`config.mk`:
```
export PLATFORM = asap7
export DESIGN_NAME = truth_table_sweeper
export DESIGN_NICKNAME = d
export VERILOG_FILES = /design/src/rtl/sweeper_pkg.sv /design/src/rtl/truth_table_sweeper_settle_timer.sv /design/src/rtl/truth_table_sweeper.sv
export SDC_FILE = /design/constraint.sdc
export NUM_CORES = 1
export LEC_CHECK = 0
export BUFFER_PORTS_ARGS = -buffer_cell BUFx3_ASAP7_75t_R
export CAP_MARGIN = 20
export CORE_MARGIN = 3
export CORE_UTILIZATION = 30
export CORNER = WC
export CTS_BUF_LIST = BUFx16f_ASAP7_75t_R
export DETAILED_ROUTE_END_ITERATION = 8
export PLACE_DENSITY = 0.51
export RECOVER_POWER = 25
export SYNTH_ARGS = -nofsm -noshare
export SYNTH_HDL_FRONTEND = slang
export SYNTH_SLANG_ARGS = --single-unit
```
`constraint.sdc`:
```
# times in ps, capacitances in fF
create_clock -name clk -period 940 [get_ports clk]
set_input_delay 47 -clock clk [delete_from_list [all_inputs] [get_ports clk]]
set_output_delay 47 -clock clk [all_outputs]
set_load 2 [all_outputs]
```
`src/rtl/sweeper_pkg.sv`:
```
// Shared definitions for the truth-table sweeper: FSM state codes,
// signature width and the signature rotate helper.
package sweeper_pkg;

  localparam int SIG_W = 32;

  typedef logic [1:0] state_t;

  localparam state_t ST_IDLE   = 2'd0;
  localparam state_t ST_SETTLE = 2'd1;
  localparam state_t ST_FINISH = 2'd2;

  // Rotate left by one bit; the signature shifts each new sample in at bit 0.
  function automatic logic [SIG_W-1:0] rotl1(input logic [SIG_W-1:0] v);
    return {v[SIG_W-2:0], v[SIG_W-1]};
  endfunction

endpackage

```
`src/rtl/truth_table_sweeper_settle_timer.sv`:
```
// Settle-window timer: counts cycles while run is high and flags the last
// cycle of the window so the caller can sample and move on.
module settle_timer #(
  parameter int SETTLE_CYCLES = 7
) (
  input  logic clk,
  input  logic rst,
  input  logic clear,
  input  logic run,
  output logic expire
);

  localparam int CW = $clog2(SETTLE_CYCLES + 1);
  localparam logic [CW-1:0] LAST = CW'(SETTLE_CYCLES - 1);

  logic [CW-1:0] count_r;

  // Window counter: cleared between vectors, advances once per cycle while running.
  always_ff @(posedge clk) begin
    if (rst) begin
      count_r <= {CW{1'b0}};
    end else if (clear) begin
      count_r <= {CW{1'b0}};
    end else if (run) begin
      count_r <= count_r + CW'(1);
    end else begin
      count_r <= count_r;
    end
  end

  assign expire = (count_r == LAST);

endmodule

```
`src/rtl/truth_table_sweeper.sv`:
```
// Truth-table sweeper: drives every input vector in ascending order, holds
// each for a settle window, samples the circuit response at the end of the
// window, streams it out and folds it into a signature and a ones-count.
module truth_table_sweeper
  import sweeper_pkg::*;
#(
  parameter int N_IN          = 3,
  parameter int N_OUT         = 1,
  parameter int SETTLE_CYCLES = 7
) (
  input  logic              clk,
  input  logic              rst,
  input  logic              start,
  input  logic              abort,
  output logic [N_IN-1:0]   vec_out,
  input  logic [N_OUT-1:0]  dut_out,
  output logic              busy,
  output logic              sample_valid,
  output logic [N_IN-1:0]   sample_index,
  output logic [N_OUT-1:0]  sample_data,
  output logic              done,
  output logic [SIG_W-1:0]  signature,
  output logic [N_IN:0]     ones_count
);

  state_t state_r;
  logic   run_s;
  logic   clear_s;
  logic   expire_s;
  logic   last_vec_s;

  // The timer only runs in SETTLE and restarts at every vector boundary.
  assign run_s      = (state_r == ST_SETTLE);
  assign clear_s    = (~run_s) | expire_s;
  assign last_vec_s = &vec_out;

  settle_timer #(
    .SETTLE_CYCLES(SETTLE_CYCLES)
  ) u_timer (
    .clk    (clk),
    .rst    (rst),
    .clear  (clear_s),
    .run    (run_s),
    .expire (expire_s)
  );

  // Sweep FSM, vector counter, sample stream and accumulators.
  always_ff @(posedge clk) begin
    if (rst) begin
      state_r      <= ST_IDLE;
      vec_out      <= {N_IN{1'b0}};
      busy         <= 1'b0;
      sample_valid <= 1'b0;
      sample_index <= {N_IN{1'b0}};
      sample_data  <= {N_OUT{1'b0}};
      done         <= 1'b0;
      signature    <= {SIG_W{1'b0}};
      ones_count   <= {(N_IN+1){1'b0}};
    end else begin
      // Strobes are single-cycle unless re-asserted below.
      sample_valid <= 1'b0;
      done         <= 1'b0;
      case (state_r)
        ST_IDLE: begin
          if (start) begin
            state_r    <= ST_SETTLE;
            vec_out    <= {N_IN{1'b0}};
            busy       <= 1'b1;
            signature  <= {SIG_W{1'b0}};
            ones_count <= {(N_IN+1){1'b0}};
          end else begin
            state_r <= ST_IDLE;
          end
        end
        ST_SETTLE: begin
          if (abort) begin
            // Abort beats a coincident sample: the partial vector is dropped.
            state_r <= ST_IDLE;
            vec_out <= {N_IN{1'b0}};
            busy    <= 1'b0;
          end else if (expire_s) begin
            sample_valid <= 1'b1;
            sample_index <= vec_out;
            sample_data  <= dut_out;
            signature    <= rotl1(signature) ^ SIG_W'(dut_out);
            ones_count   <= ones_count + (N_IN+1)'(dut_out[0]);
            if (last_vec_s) begin
              state_r <= ST_FINISH;
              vec_out <= {N_IN{1'b0}};
              busy    <= 1'b0;
              done    <= 1'b1;
            end else begin
              vec_out <= vec_out + N_IN'(1);
            end
          end else begin
            state_r <= ST_SETTLE;
          end
        end
        ST_FINISH: begin
          state_r <= ST_IDLE;
        end
        default: begin
          state_r <= ST_IDLE;
          vec_out <= {N_IN{1'b0}};
          busy    <= 1'b0;
        end
      endcase
    end
  end

endmodule
```
# [Word level (Yosys, flattened, before mapping)]
# Index checks and enable logic that the tools add are counted.
[op_classes] n_addsub=3 multipliers=0 div_mod_pow=0 magnitude_cmp=0 eq_ne=9 shift=0 muxes=25 bitwise_logic=6 reduce_logical=10
[ops] op="$mux W32" n=3
[ops] op="$pmux W32 S2" n=1
[ops] op="$xor A32 B1 Y32" n=1
[ops] op="$mux W3" n=4
[ops] op="$mux W4" n=3
[ops] op="$pmux W3 S3" n=1
[ops] op="$reduce_and A3 Y1" n=3
[ops] op="$pmux W4 S2" n=1
[ops] op="$reduce_and A4 Y1" n=2
[ops] op="$mux W1" n=7
[ops] op="$add A3 B1 Y3 const B" n=2
[ops] op="$mux W2" n=3
[ops] op="$ne A3 B2 Y1 const B" n=2
[ops] op="$add A4 B1 Y4" n=1
[ops] op="$ne A2 B2 Y1 const B" n=2
[ops] op="$ne A4 B3 Y1 const B" n=1
[ops] op="$not A1 Y1" n=4
[ops] op="$pmux W2 S2" n=1
[ops] op="$reduce_or A4 Y1" n=1
[ops] op="$eq A3 B3 Y1 const B" n=1
[ops] op="$pmux W1 S3" n=1
[ops] op="$reduce_or A3 Y1" n=1
[ops] op="$eq A2 B1 Y1 const B" n=1
[ops] op="$eq A2 B2 Y1 const B" n=1
[ops] op="other kinds (5)" n=5
[totals] register_bits=51 latchBits=0 mem_bits_rw=0 mem_bits_ro=0 input_bits=5 n_memories=0

# [Logic depth before layout (Yosys ltp)]
# Gate-level depths: netlist of run 1.
[logic_depth] word_depth=5 depth_mapped=8

# [By module]
# A second synthesis of run 1 with hierarchy kept.
[hier_totals] hier_cells=295 area_unflattened_um2=36.406
[by_module_without_submodules] mod="truth_table_sweeper" instances=1 cells_each=277 area_each_um2=34.190 seq_area_each_um2=13.997
[by_module_without_submodules] mod="settle_timer" instances=1 cells_each=18 area_each_um2=2.216 seq_area_each_um2=0.875

# [Worst setup path before layout of run 1]
# No wires, ideal clock.
[synth_timing] path_kind="reg-to-reg" startpoint="register state_r[1]" endpoint="register signature[12]" setup_time_ps=27.3 arrival_time_ps=391.6 slack_ps=521.1 path_stages_with_launch=9 n_path_buf=3 path_cell_list="DFFHQNx1 INVx3 OR3x1 BUFx6f OR3x2 INVx5 BUFx6f AO32x1 BUFx3"
[synth_between] elab_chain_len=3
[synth_rtl] element="start: declaration" line_no="truth_table_sweeper.sv:26" rtl="state_t state_r;"
[synth_rtl] element="start signal: assignment" line_no="truth_table_sweeper.sv:50" rtl="state_r <= ST_IDLE;"
[synth_rtl] element="start signal: assignment" line_no="truth_table_sweeper.sv:66" rtl="state_r <= ST_SETTLE;"
[synth_rtl] element="start signal: assignment" line_no="truth_table_sweeper.sv:72" rtl="state_r <= ST_IDLE;"
[synth_rtl] element="$eq A2 B1 Y1 or $logic_not A2 Y1 (tied branches)" line_no="truth_table_sweeper.sv:63" rtl="case (state_r)"
[synth_rtl] element="$ne A2 B1 Y1 (no line), or another cell as far along"
[synth_rtl] element="$reduce_and A4 Y1 (no line)"
[synth_rtl] element="end signal: assignment" line_no="truth_table_sweeper.sv:57" rtl="signature <= {SIG_W{1'b0}};"
[synth_rtl] element="end signal: assignment" line_no="truth_table_sweeper.sv:69" rtl="signature <= {SIG_W{1'b0}};"
[synth_rtl] element="end signal: assignment" line_no="truth_table_sweeper.sv:85" rtl="signature <= rotl1(signature) ^ SIG_W'(dut_out);"
[synth_rtl] element="end: declaration" line_no="truth_table_sweeper.sv:22" rtl="output logic [SIG_W-1:0] signature,"
# Parallel ways exist; a longest one is shown, timed or not.
# A chain may end at the register's enable or synchronous reset.

# [Worst setup path in the final report of run 1]
[layout_timing] startpoint="register state_r[1]" endpoint="register signature[0]"
# Same word-level chain as after synthesis.

==> metrics.md, run 1 <==
| Metric | Value |
|---|---|
| Outcome | finished, final reports clean |
| GRT Total Usage | 2.91% |
| Net Switching | 23.0 uW |
| Syn Std Cell Area | 31.7 sq um |
| Row Count | 37 |
| Nets | 258 |
| Post-CTS Repair Setup Buffers | 0 |
| Post-synth top cells | INVx1, DFFHQNx1, AO32x1, BUFx3, BUFx2 |
| Most frequent cell after synthesis | INVx1 |
| Layout area overhead | 12.6% |
| Launch point of the worst path | state_r[1]$_SDFFE_PP0P_ |
| R2R setup slack | 499 ps |
| Post-cts hold buffer count | 0 |
| Syn Inst Count | 246 |
| Dpl hpwl | 496 um |
| Pwr Total | 112 uW |
| Top_reg_cell synth | DFFHQNx1 |
| Simple logic cell fraction of the synthesized area | 9.78% |
| First-pass GRT wire length | 978 um |
| Vias/cell | 6.14 |
| Final worst path period need | 441 ps |
| WS Path Type | register to register |
| Post-CTS Resized | 0 |
| Post-route ant nets | 0 |
| Die H | 16.3 um |
| Worst vdd ir | 0.941 mV |
| Ratio of cells with drive above 1 in the final layout | 30.7% |
| Worst-Margin Slew | 151 ps |
| Relative slew slack | 52.9% |
| Max Transition Viols Final | 0 |
| Part of the cycle the worst path needs | 46.9% |
| Multi-input gate area | 9.86 sq um |
| FF/Latch Area | 14.9 sq um |
| Proportion of netlist area held by the largest area contributor | 46.9% |
| Max cap viols | 0 |
| Kind of start point of the critical path | register |
| DR iter-0 viols | 83 |
| Final worst-path setup slack | 499 ps |
| Syn_nets | 251 |
| Final setup violation count | 0 |
| Register area share after synthesis | 46.9% |
| Req. time, crit path | 978 ps |
| Dpl ws | 492 ps |
| Clock buffer depth | 2 |
| Synth area leader | DFFHQNx1 |
| GRT overflow | 0 |
| Clock network latency to the later pin of the worst-skew pair | 58 ps |
| Initial Utilization | 31.0% |
| Synthesized-area fraction occupied by adder cells | 0% |
| CTS Sinks | 51 |
| Register bit total from synthesis | 51 |
| # H-tree levels | 2 |
| Number of remaining DRC errors | 0 |
| Leakage | 482 nW |
| First-pass DRT Iterations | 3 |
| PwrDens | 3120 mW/mm^2 |
| Fill count | 506 |
| Crit-path max FO | 33 |
| Post-synth ARST share | 0% |
| Logic pwr share | 3.8% |
| FF-to-FF path depth | 5 |
| FF-to-FF Start | state_r[1]$_SDFFE_PP0P_ |
| Utilization after layout | 34.9% |
| Post-synthesis xor/xnor area fraction | 1.52% |
| ANT cells | 0 |
| Compound-gate portion of the synthesized area | 19.8% |
| Hold/Removal Path Class | input port to register |
| Clock transition at path regs | 19 ps |
| CP Capture Type | register |
| Pin count of the biggest net entering global routing | 34 |
| Sequential share of power | 46.3% |
| Vias in the first global route | 1736 |
| RSZ-0062 raised after global routing | no |
| Post-synthesis cell type count | 28 |
| Mean routed wirelength per cell | 2.01 um |
| Post-Route WL | 660 um |
| Clock share of power | 49.9% |
| Die Area | 265 sq um |
| Avg Synthesized Cell Area | 0.129 sq um |
| Setup TNS | 0 ps |
| Crit path to | signature[0]$_SDFFE_PP0P_ |
| Final hold viol count | 0 |
| Inserted Clock Buffers | 5 |
| Clock Tree Root | BUFx16f |
| Die W | 16.3 um |
| Fin Clk Skew | 4.43 ps |
| # IOs | 51 |
| Internal | 88.2 uW |
| Number of buffers added on ports | 50 |
| Main combinational cell family by area after synthesis | buffers and inverters |
| Routed via count | 2015 |
| Synth top area cells | DFFHQNx1, AO32x1, BUFx3 |
| Switching power share of the total | 20.6% |
| Core Footprint | 102 sq um |
| Max Fclk | 2270 MHz |
| Ys Warns | 1 |
| Critical Path AT | 479 ps |
| R2R Path End | signature[0]$_SDFFE_PP0P_ |
| CTS tree | done |
| Final GP Congestion | 0.482 |
## through the flow
stage               std cells  hold WS (ps)  cell area (sq um)
floorplan                 246          73.8               31.7
global placement          320          75.7               33.8
detailed placement        320          76.7               33.8
CTS                       328          18.3               36.1
global route              328          18.6               35.8
finish                    328          16.8               35.8
## critical path, stage by stage, from the launching register on
cell and delay, ps:
DFFHQNx1 114, INVx3 23, OR3x1 77, OR2x4 94, OR5x2 94, NAND2x1 19
## registers in the layout, summed over array words and instances, names as in the netlist
name,cells
sample_index,3
ones_count,4
sample_data,1
state_r,2
done,1
u_timer.count_r,3
busy,1
vec_out,3
signature,32
sample_valid,1
## metal layers
layer	up-vias	wire, um	GRT usage [%]	part of all wire, %
M2	1097	278	6.27	42
M7	-	0	0	0
M3	83	279	4.94	42
M6	0	0	0	0
M1	803	-	-	-
M4	32	65	1.98	9.8
M5	0	36	1.14	5.5
## placed cells by master, fill, tap and decap left out, types with 2 or more instances in the layout
master     n
AOI211x1   2
AND3x1     8
AOI21x1    3
OA21x2     2
INVx1     52
AND2x2     2
OAI21x1    4
INVx3      2
AO32x1    34
BUFx16f    6
BUFx3     26
DFFHQNx1  51
OR3x1     10
XOR2x2     2
NAND2x1    6
BUFx2     25
NOR2x1     3
OA211x2    6
## cells by family (layout without fill, tap and decap cells)
group	count (synthesis)	in the layout
compound gates	53	53
flops	51	51
buf+inv	105	113
simple gates	34	34
xor+xnor	3	3
## layout make-up
type | instances | area share (%)
Clock buffer | 6 | 5.38
Multi-Input combinational cell | 90 | 27.6
Inverter | 54 | 6.85
Tap cell | 74 | 6.04
Sequential cell | 51 | 41.6
Timing Repair Buffer | 51 | 11.5
Clock inverter | 2 | 1.10
## how the worst min path moves through the flow
stage	from	endpoint	slack, ps	depth (start not counted)
floorplan	ones_count[2]$_SDFFE_PP0P_	ones_count[2]$_SDFFE_PP0P_	74	1
global placement	ones_count[2]$_SDFFE_PP0P_	ones_count[2]$_SDFFE_PP0P_	76	1
detailed placement	ones_count[2]$_SDFFE_PP0P_	ones_count[2]$_SDFFE_PP0P_	77	1
CTS	rst	state_r[0]$_SDFFE_PP0P_	18	2
global route	rst	state_r[0]$_SDFFE_PP0P_	19	2
finish	rst	state_r[0]$_SDFFE_PP0P_	17	2
## power groups by stage
stage	clock, mW	sequential, mW	combinational [mW]
floorplan	0	0.0531	0.00359
global placement	0	0.0531	0.00434
detailed placement	0	0.0531	0.00434
CTS	0.0563	0.0517	0.00435
global route	0.0577	0.0516	0.00450
finish	0.0558	0.0516	0.00423
Power figures use the tool's default switching activity.
==> inputs of run 2 (changes only) <==
--- a/config.mk
+++ b/config.mk
@@ -5,6 +5,7 @@
 export SDC_FILE = /design/constraint.sdc
 export NUM_CORES = 1
 export LEC_CHECK = 0
+export ABC_AREA = 1
 export BUFFER_PORTS_ARGS = -buffer_cell BUFx3_ASAP7_75t_R
 export CAP_MARGIN = 20
 export CORE_MARGIN = 3
@@ -12,7 +13,7 @@
 export CORNER = WC
 export CTS_BUF_LIST = BUFx16f_ASAP7_75t_R
 export DETAILED_ROUTE_END_ITERATION = 8
-export PLACE_DENSITY = 0.51
+export PLACE_DENSITY = 0.52
 export RECOVER_POWER = 25
 export SYNTH_ARGS = -nofsm -noshare
 export SYNTH_HDL_FRONTEND = slang
==> constraint.sdc (replaced) <==
# times in ps, capacitances in fF
create_clock -name clk -period 380 [get_ports clk]
set_input_delay 19 -clock clk [delete_from_list [all_inputs] [get_ports clk]]
set_output_delay 19 -clock clk [all_outputs]
set_load 2 [all_outputs]
==> metrics.md, run 2 <==
| Metric | Value |
|---|---|
| Kind of start point of the critical path | register |
| Fill count | 638 (+26%) |
| Fin Clk Skew | 4.16 ps (-0.273 ps) |
| GRT overflow | 0 (unchanged) |
| Final hold viol count | 0 (unchanged) |
| Max cap viols | 0 (unchanged) |
| Syn Std Cell Area | 39.4 sq um (+24%) |
| Routed via count | 2495 (+24%) |
| Fin area | 48.6 sq um (+36%) |
| Multi-input gate area | 20.0 sq um (+100%) |
| First-pass DRT Iterations | 3 (unchanged) |
| Relative slew slack | 72.1% (+19 points) |
| Mean routed wirelength per cell | 1.81 um (-9.8%) |
| Post-synthesis cell type count | 25 (-11%) |
| Nets | 364 (+41%) |
| Clock network latency to the later pin of the worst-skew pair | 58 ps (about the same) |
| Post-route ant nets | 0 (unchanged) |
| Fin Hold WS | 6.40 ps (-10.4 ps) |
| GRT Total Usage | 3.28% (+0.38 points) |
| Sequential share of power | 43.9% (-2.4 points) |
| Final setup violation count | 0 (unchanged) |
| Top_reg_cell synth | DFFHQNx1 |
| First-pass GRT wire length | 1260 um (+28%) |
| Inserted Clock Buffers | 5 (unchanged) |
| Pin count of the biggest net entering global routing | 22 (-35%) |
| Worst-Margin Slew | 89.3 ps (-61.4 ps) |
| DR iter-0 viols | 38 (-54%) |
| Setup TNS | 0 ps (unchanged) |
| Crit-path max FO | 21 (-36%) |
| Max Fclk | 2750 MHz (+21%) |
| Max FFs per register | 32 (unchanged) |
| CTS Sinks | 51 (unchanged) |
| Most frequent cells in the layout | INVx1, DFFHQNx1, OAI21x1, BUFx3, AND3x1 |
| Avg Synthesized Cell Area | 0.133 sq um (+3.1%) |
| Clock transition at path regs | 18 ps (about the same) |
| Post-synth top cells | INVx1, DFFHQNx1, OAI21x1, AND3x1, NAND2x2 |
| Post-synth ARST share | 0% (unchanged) |
| # H-tree levels | 2 (unchanged) |
| Synth top area cells | DFFHQNx1, NAND2x2, OAI21x1 |
| Outcome | finished, final reports clean |
| Register area share after synthesis | 37.8% (-9.1 points) |
| Net Switching | 68.5 uW (+200%) |
| Commonest non-fill, non-tap cell in the layout | INVx1 |
| Req. time, crit path | 415 ps (-564 ps) |
| Post-Route WL | 802 um (+22%) |
| Utilization after layout | 38.5% (+3.6 points) |
| CTS tree | done |
| Most frequent cell after synthesis | INVx1 |
| Final GP Congestion | 0.509 (+5.5%) |
| Placement Cell Area | 46.1 sq um (+36%) |
| CP Capture Type | register |
| Switching power share of the total | 23.4% (+2.8 points) |
| Vias in the first global route | 2399 (+38%) |
| Max Transition Viols Final | 0 (unchanged) |
| Vias/cell | 5.64 (-8.1%) |
| Layout area overhead | 23.3% |
| Die Area | 305 sq um (+15%) |
| Clock Tree Root | BUFx16f |
| Core Footprint | 126 sq um (+23%) |
| Die H | 17.5 um (+7.2%) |
| Clock buffer depth | 2 (unchanged) |
| Most flops, register | signature |
| FF/Latch Area | 14.9 sq um (about the same) |
| Synth area leader | DFFHQNx1 |
| DP Cell Count | 429 (+34%) |
| Proportion of netlist area held by the largest area contributor | 37.8% (-9.1 points) |
| Logic pwr share | 10.5% (+6.7 points) |
| Row Count | 41 (+11%) |
| Register bit total from synthesis | 51 (unchanged) |
| Leakage | 680 nW (+41%) |
| Syn_nets | 301 (+20%) |
| Top Registers | signature: 32 flops, ones_count: 4 flops |
| Critical Path AT | 398 ps (-81 ps) |
| Syn Inst Count | 296 (+20%) |
| Clock share of power | 45.6% (-4.3 points) |
| Dpl hpwl | 640 um (+29%) |
| WS Path Type | register to register |
| Number of buffers added on ports | 50 (unchanged) |
| Worst vdd ir | 2.46 mV (+160%) |
| Ratio of cells with drive above 1 in the final layout | 36.1% (+5.4 points) |
| Fin cells | 442 (+35%) |
| PwrDens | 6020 mW/mm^2 (+93%) |
| Hold/Removal Path Class | input port to register |
| Part of the cycle the worst path needs | 95.8% (+49 points) |
| Final worst path period need | 364 ps (-76.9 ps) |
| Die W | 17.5 um (+7.2%) |
| ANT cells | 0 (unchanged) |
| Internal | 223 uW (+150%) |
| Number of remaining DRC errors | 0 (unchanged) |
| # IOs | 51 (unchanged) |
| Initial Utilization | 31.2% (+0.25 points) |
| Ys Warns | 1 (unchanged) |
-- run 2: per-stage QoR --
stage | setup WS [ps] | total power [mW]
final | 16.1 | 0.292
after global routing | -0.289 | 0.301
after CTS | 0.414 | 0.295
after detailed placement | -10.8 | 0.161
after global placement | -6.64 | 0.161
after floorplan | 2.63 | 0.157
-- run 2: metal layers --
| metal | wire length [um] | track usage (%) |
|---|---|---|
| M7 | 0 | 0 |
| M6 | 0 | 0 |
| M5 | 34 | 1.33 |
| M4 | 87 | 2.08 |
| M3 | 358 | 5.73 |
| M2 | 321 | 7.04 |
-- run 2: cells by family after synthesis --
| logic type | after synthesis | synth area share, % |
|---|---|---|
| compound gates | 62 | 18.9 |
| flops | 51 | 37.8 |
| xor+xnor | 2 | 0.815 |
| simple gates | 105 | 30.9 |
| buf+inv | 76 | 11.7 |
-- run 2: area by class of cell --
cell class,instances,area share [%]
clock inverter,2,0.210
multi-input combinational,169,41.1
inverter,60,5.65
tap,82,4.92
clock buffer,6,3.96
timing repair buffer,72,13.5
sequential,51,30.7
-- run 2: critical path, cell delays in order (launching register included) --
cell and delay [ps]:
DFFHQNx1 100, INVx2 41, NOR3x2 26, AOI21x1 44, BUFx6f 41, NAND2x2 14, BUFx6f 46, OAI21x1 24
-- run 2: what timing repair did --
action	CTS	global route
gates cloned	0	0
pin swaps	0	0
setup buffers	2	2
hold endpoints to repair	4	0
endpoints found under the setup margin	33	35
hold buffers	1	0
resized for setup	3	1
-- run 2: worst paths after layout --
check / startpoint / to / slack (ps) / cells past startpoint
setup / recovery: state_r[1]$_SDFFE_PP0P_ / signature[20]$_SDFFE_PP0P_ / 16 / 7
hold / removal: dut_out / ones_count[0]$_SDFFE_PP0P_ / 6 / 3
setup reg to reg: state_r[1]$_SDFFE_PP0P_ / signature[20]$_SDFFE_PP0P_ / 16 / 7
hold reg to reg: signature[7]$_SDFFE_PP0P_ / signature[7]$_SDFFE_PP0P_ / 75 / 1
-- run 2: power groups by stage --
stage / combinational (mW) / clock [mW] / sequential [mW]
finish: 0.0306 / 0.133 / 0.128
detailed placement: 0.0296 / 0 / 0.132
CTS: 0.0307 / 0.136 / 0.128
global route: 0.0325 / 0.140 / 0.128
floorplan: 0.0253 / 0 / 0.131
global placement: 0.0296 / 0 / 0.132
==> inputs of run 3 (changes only) <==
--- a/config.mk
+++ b/config.mk
@@ -13,6 +13,7 @@
 export CORNER = WC
 export CTS_BUF_LIST = BUFx16f_ASAP7_75t_R
 export DETAILED_ROUTE_END_ITERATION = 8
+export HOLD_SLACK_MARGIN = 15.0
 export PLACE_DENSITY = 0.52
 export RECOVER_POWER = 25
 export SYNTH_ARGS = -nofsm -noshare
==> metrics.md, run 3 (same netlist as run 2, synthesis figures left out) <==
| Metric | Value |
|---|---|
| Outcome | finished, final reports clean |
| CP Capture Type | register |
| Vias/cell | 5.65 (+0.17%) |
| FF/Latch Area | 14.9 sq um (unchanged) |
| Inserted Clock Buffers | 5 (unchanged) |
| CTS Sinks | 51 (unchanged) |
| Pin count of the biggest net entering global routing | 22 (unchanged) |
| Worst Min Path Start | rst |
| Ratio of cells with drive above 1 in the final layout | 36.3% (+0.18 points) |
| Clock buffer depth | 2 (unchanged) |
| Most flops, register | signature |
| Crit-path max FO | 21 (unchanged) |
| Hold/Removal Path Class | input port to register |
| Buffers plus inverters on the worst setup path | 3 (unchanged) |
| FF-to-FF Start | state_r[1]$_SDFFE_PP0P_ |
| DP Cell Count | 429 (unchanged) |
| Req. time, crit path | 415 ps (about the same) |
| CTS tree | done |
| Max Transition Viols Final | 0 (unchanged) |
| Die H | 17.5 um (unchanged) |
| # H-tree levels | 2 (unchanged) |
| GRT Total Usage | 3.28% (about the same) |
| Slowest CP cell | DFFHQNx1 |
| Max FFs per register | 32 (unchanged) |
| Dpl ws | -10.8 ps (unchanged) |
| Final worst-path setup slack | 16.2 ps (+0.0889 ps) |
| Die Area | 305 sq um (unchanged) |
| Worst-Margin Slew | 89.2 ps (-0.143 ps) |
| Number of buffers added on ports | 50 (unchanged) |
| Row Count | 41 (unchanged) |
| Fin cells | 443 (+0.23%) |
| Critical path, cell by cell | INVx2 > NOR3x2 > AOI21x1 > BUFx6f > NAND2x2 > BUFx6f > OAI21x1 |
| Fin area | 48.6 sq um (+0.15%) |
| Fill count | 639 (+0.16%) |
| Core Footprint | 126 sq um (unchanged) |
| Initial Utilization | 31.2% (unchanged) |
| Fin Clk Skew | 4.19 ps (+0.0273 ps) |
| FF-to-FF path depth | 7 (unchanged) |
| WS Path Type | register to register |
| R2R Path End | signature[20]$_SDFFE_PP0P_ |
| Mean routed wirelength per cell | 1.81 um (about the same) |
| Critical Path AT | 398 ps (about the same) |
| Kind of cell adding the most delay to the critical path | buffers and inverters |
| Clock Tree Root | BUFx16f |
| Crit-path max cell delay | 100 ps (about the same) |
| Nets | 365 (+0.27%) |
| Post-route ant nets | 0 (unchanged) |
| Final hold viol count | 0 (unchanged) |
| Clock network latency to the later pin of the worst-skew pair | 58 ps (about the same) |
| Placement Cell Area | 46.1 sq um (unchanged) |
| Clock transition at path regs | 18 ps (about the same) |
| PwrDens | 6010 mW/mm^2 (-0.13%) |
| Pwr Total | 292 uW (about the same) |
| Most frequent cells in the layout | INVx1, DFFHQNx1, OAI21x1, BUFx3, AND3x1 |
| Layout area overhead | 23.5% |
| Leakage | 681 nW (+0.14%) |
| Dpl hpwl | 640 um (unchanged) |
| R2R setup slack | 16 ps (about the same) |
| Kind of start point of the critical path | register |
| ANT cells | 0 (unchanged) |
| Part of the cycle the worst path needs | 95.7% (about the same) |
| Die W | 17.5 um (unchanged) |
| First-pass DRT Iterations | 3 (unchanged) |
| Max Fclk | 2750 MHz (about the same) |
| Hold Path Sink | vec_out[0]$_SDFFE_PP0P_ |
| Final GP Congestion | 0.509 (unchanged) |
| Vias in the first global route | 2404 (+0.21%) |
| Cell depth of the worst hold path | 3 (unchanged) |
| Multi-input gate area | 20.0 sq um (unchanged) |
| GRT overflow | 0 (unchanged) |
| Setup TNS | 0 ps (unchanged) |
| Max cap viols | 0 (unchanged) |
| Final setup violation count | 0 (unchanged) |
| First-pass GRT wire length | 1260 um (about the same) |
| Worst vdd ir | 2.46 mV (about the same) |
| Post-Route WL | 804 um (+0.25%) |
| Relative slew slack | 72.1% (about the same) |
| Routed via count | 2505 (+0.40%) |
| Crit path top cell by count | BUFx6f |
| DR iter-0 viols | 42 (+11%) |
| Top Registers | signature: 32 flops, ones_count: 4 flops |
| Final worst path period need | 364 ps (-0.0889 ps) |
| Number of remaining DRC errors | 0 (unchanged) |
| # IOs | 51 (unchanged) |
| Commonest non-fill, non-tap cell in the layout | INVx1 |
run 3: cell types whose count changed in the layout (fill, tap and decap cells not counted):
cell	delta
BUFx2	+1
run 3: cell type report:
class	instances	area share, %
flip-flops and latches	51	30.6
multi-input cells	169	41.1
repair buffers	73	13.6
clock inverters	2	0.210
well taps	82	4.92
inverters	60	5.64
clock buffers	6	3.96
run 3: stage by stage:
| step | hold WS (ps) | util, % |
|---|---|---|
| 4_1_cts | 24.7 | 38.5 |
| 6_report | 25.7 | 38.6 |
| 2_1_floorplan | 60.4 | - |
| 5_1_grt | 27.4 | 38.6 |
| 3_5_place_dp | 63.0 | 36.6 |
| 3_3_place_gp | 62.7 | 36.6 |
run 3: power breakdown:
part           leakage, nW  total (mW)  internal, mW  switching, mW
clock network         43.5       0.133        0.0858         0.0474
logic                  508      0.0307        0.0101         0.0201
registers              129       0.128         0.127       0.000877
total                  681       0.292         0.223         0.0684
run 3: worst max-delay path by stage:
stage / cells past startpoint / startpoint / end / slack (ps)
6_report: 7 / state_r[1]$_SDFFE_PP0P_ / signature[20]$_SDFFE_PP0P_ / 16
5_1_grt: 7 / state_r[1]$_SDFFE_PP0P_ / signature[23]$_SDFFE_PP0P_ / -0.3
4_1_cts: 7 / state_r[0]$_SDFFE_PP0P_ / signature[15]$_SDFFE_PP0P_ / 0.4
3_5_place_dp: 7 / state_r[0]$_SDFFE_PP0P_ / ones_count[3]$_SDFFE_PP0P_ / -11
3_3_place_gp: 6 / state_r[1]$_SDFFE_PP0P_ / signature[17]$_SDFFE_PP0P_ / -7
2_1_floorplan: 7 / state_r[1]$_SDFFE_PP0P_ / signature[7]$_SDFFE_PP0P_ / 3
run 3: timing repair:
item | 4_1_cts | 5_1_grt
setup buffers | 2 | 2
endpoints found under the setup margin | 33 | 35
endpoints found under the hold margin | 9 | 0
resized for setup | 3 | 1
hold buffers | 2 | 0
pin swaps | 0 | 0
run 3: per-layer routing:
| layer | wire [um] | global-route usage, % | vias to the layer above |
|---|---|---|---|
| M5 | 30 | 1.24 | 0 |
| M1 | - | - | 1051 |
| M4 | 88 | 2.08 | 32 |
| M2 | 322 | 7.05 | 1335 |
| M3 | 363 | 5.80 | 87 |
| M6 | 0 | 0 | 0 |
| M7 | 0 | 0 | - |
run 3: tightest hold or removal path, cell delays in order:
cell and delay (ps):
BUFx2 21, BUFx3 40, AOI21x1 19
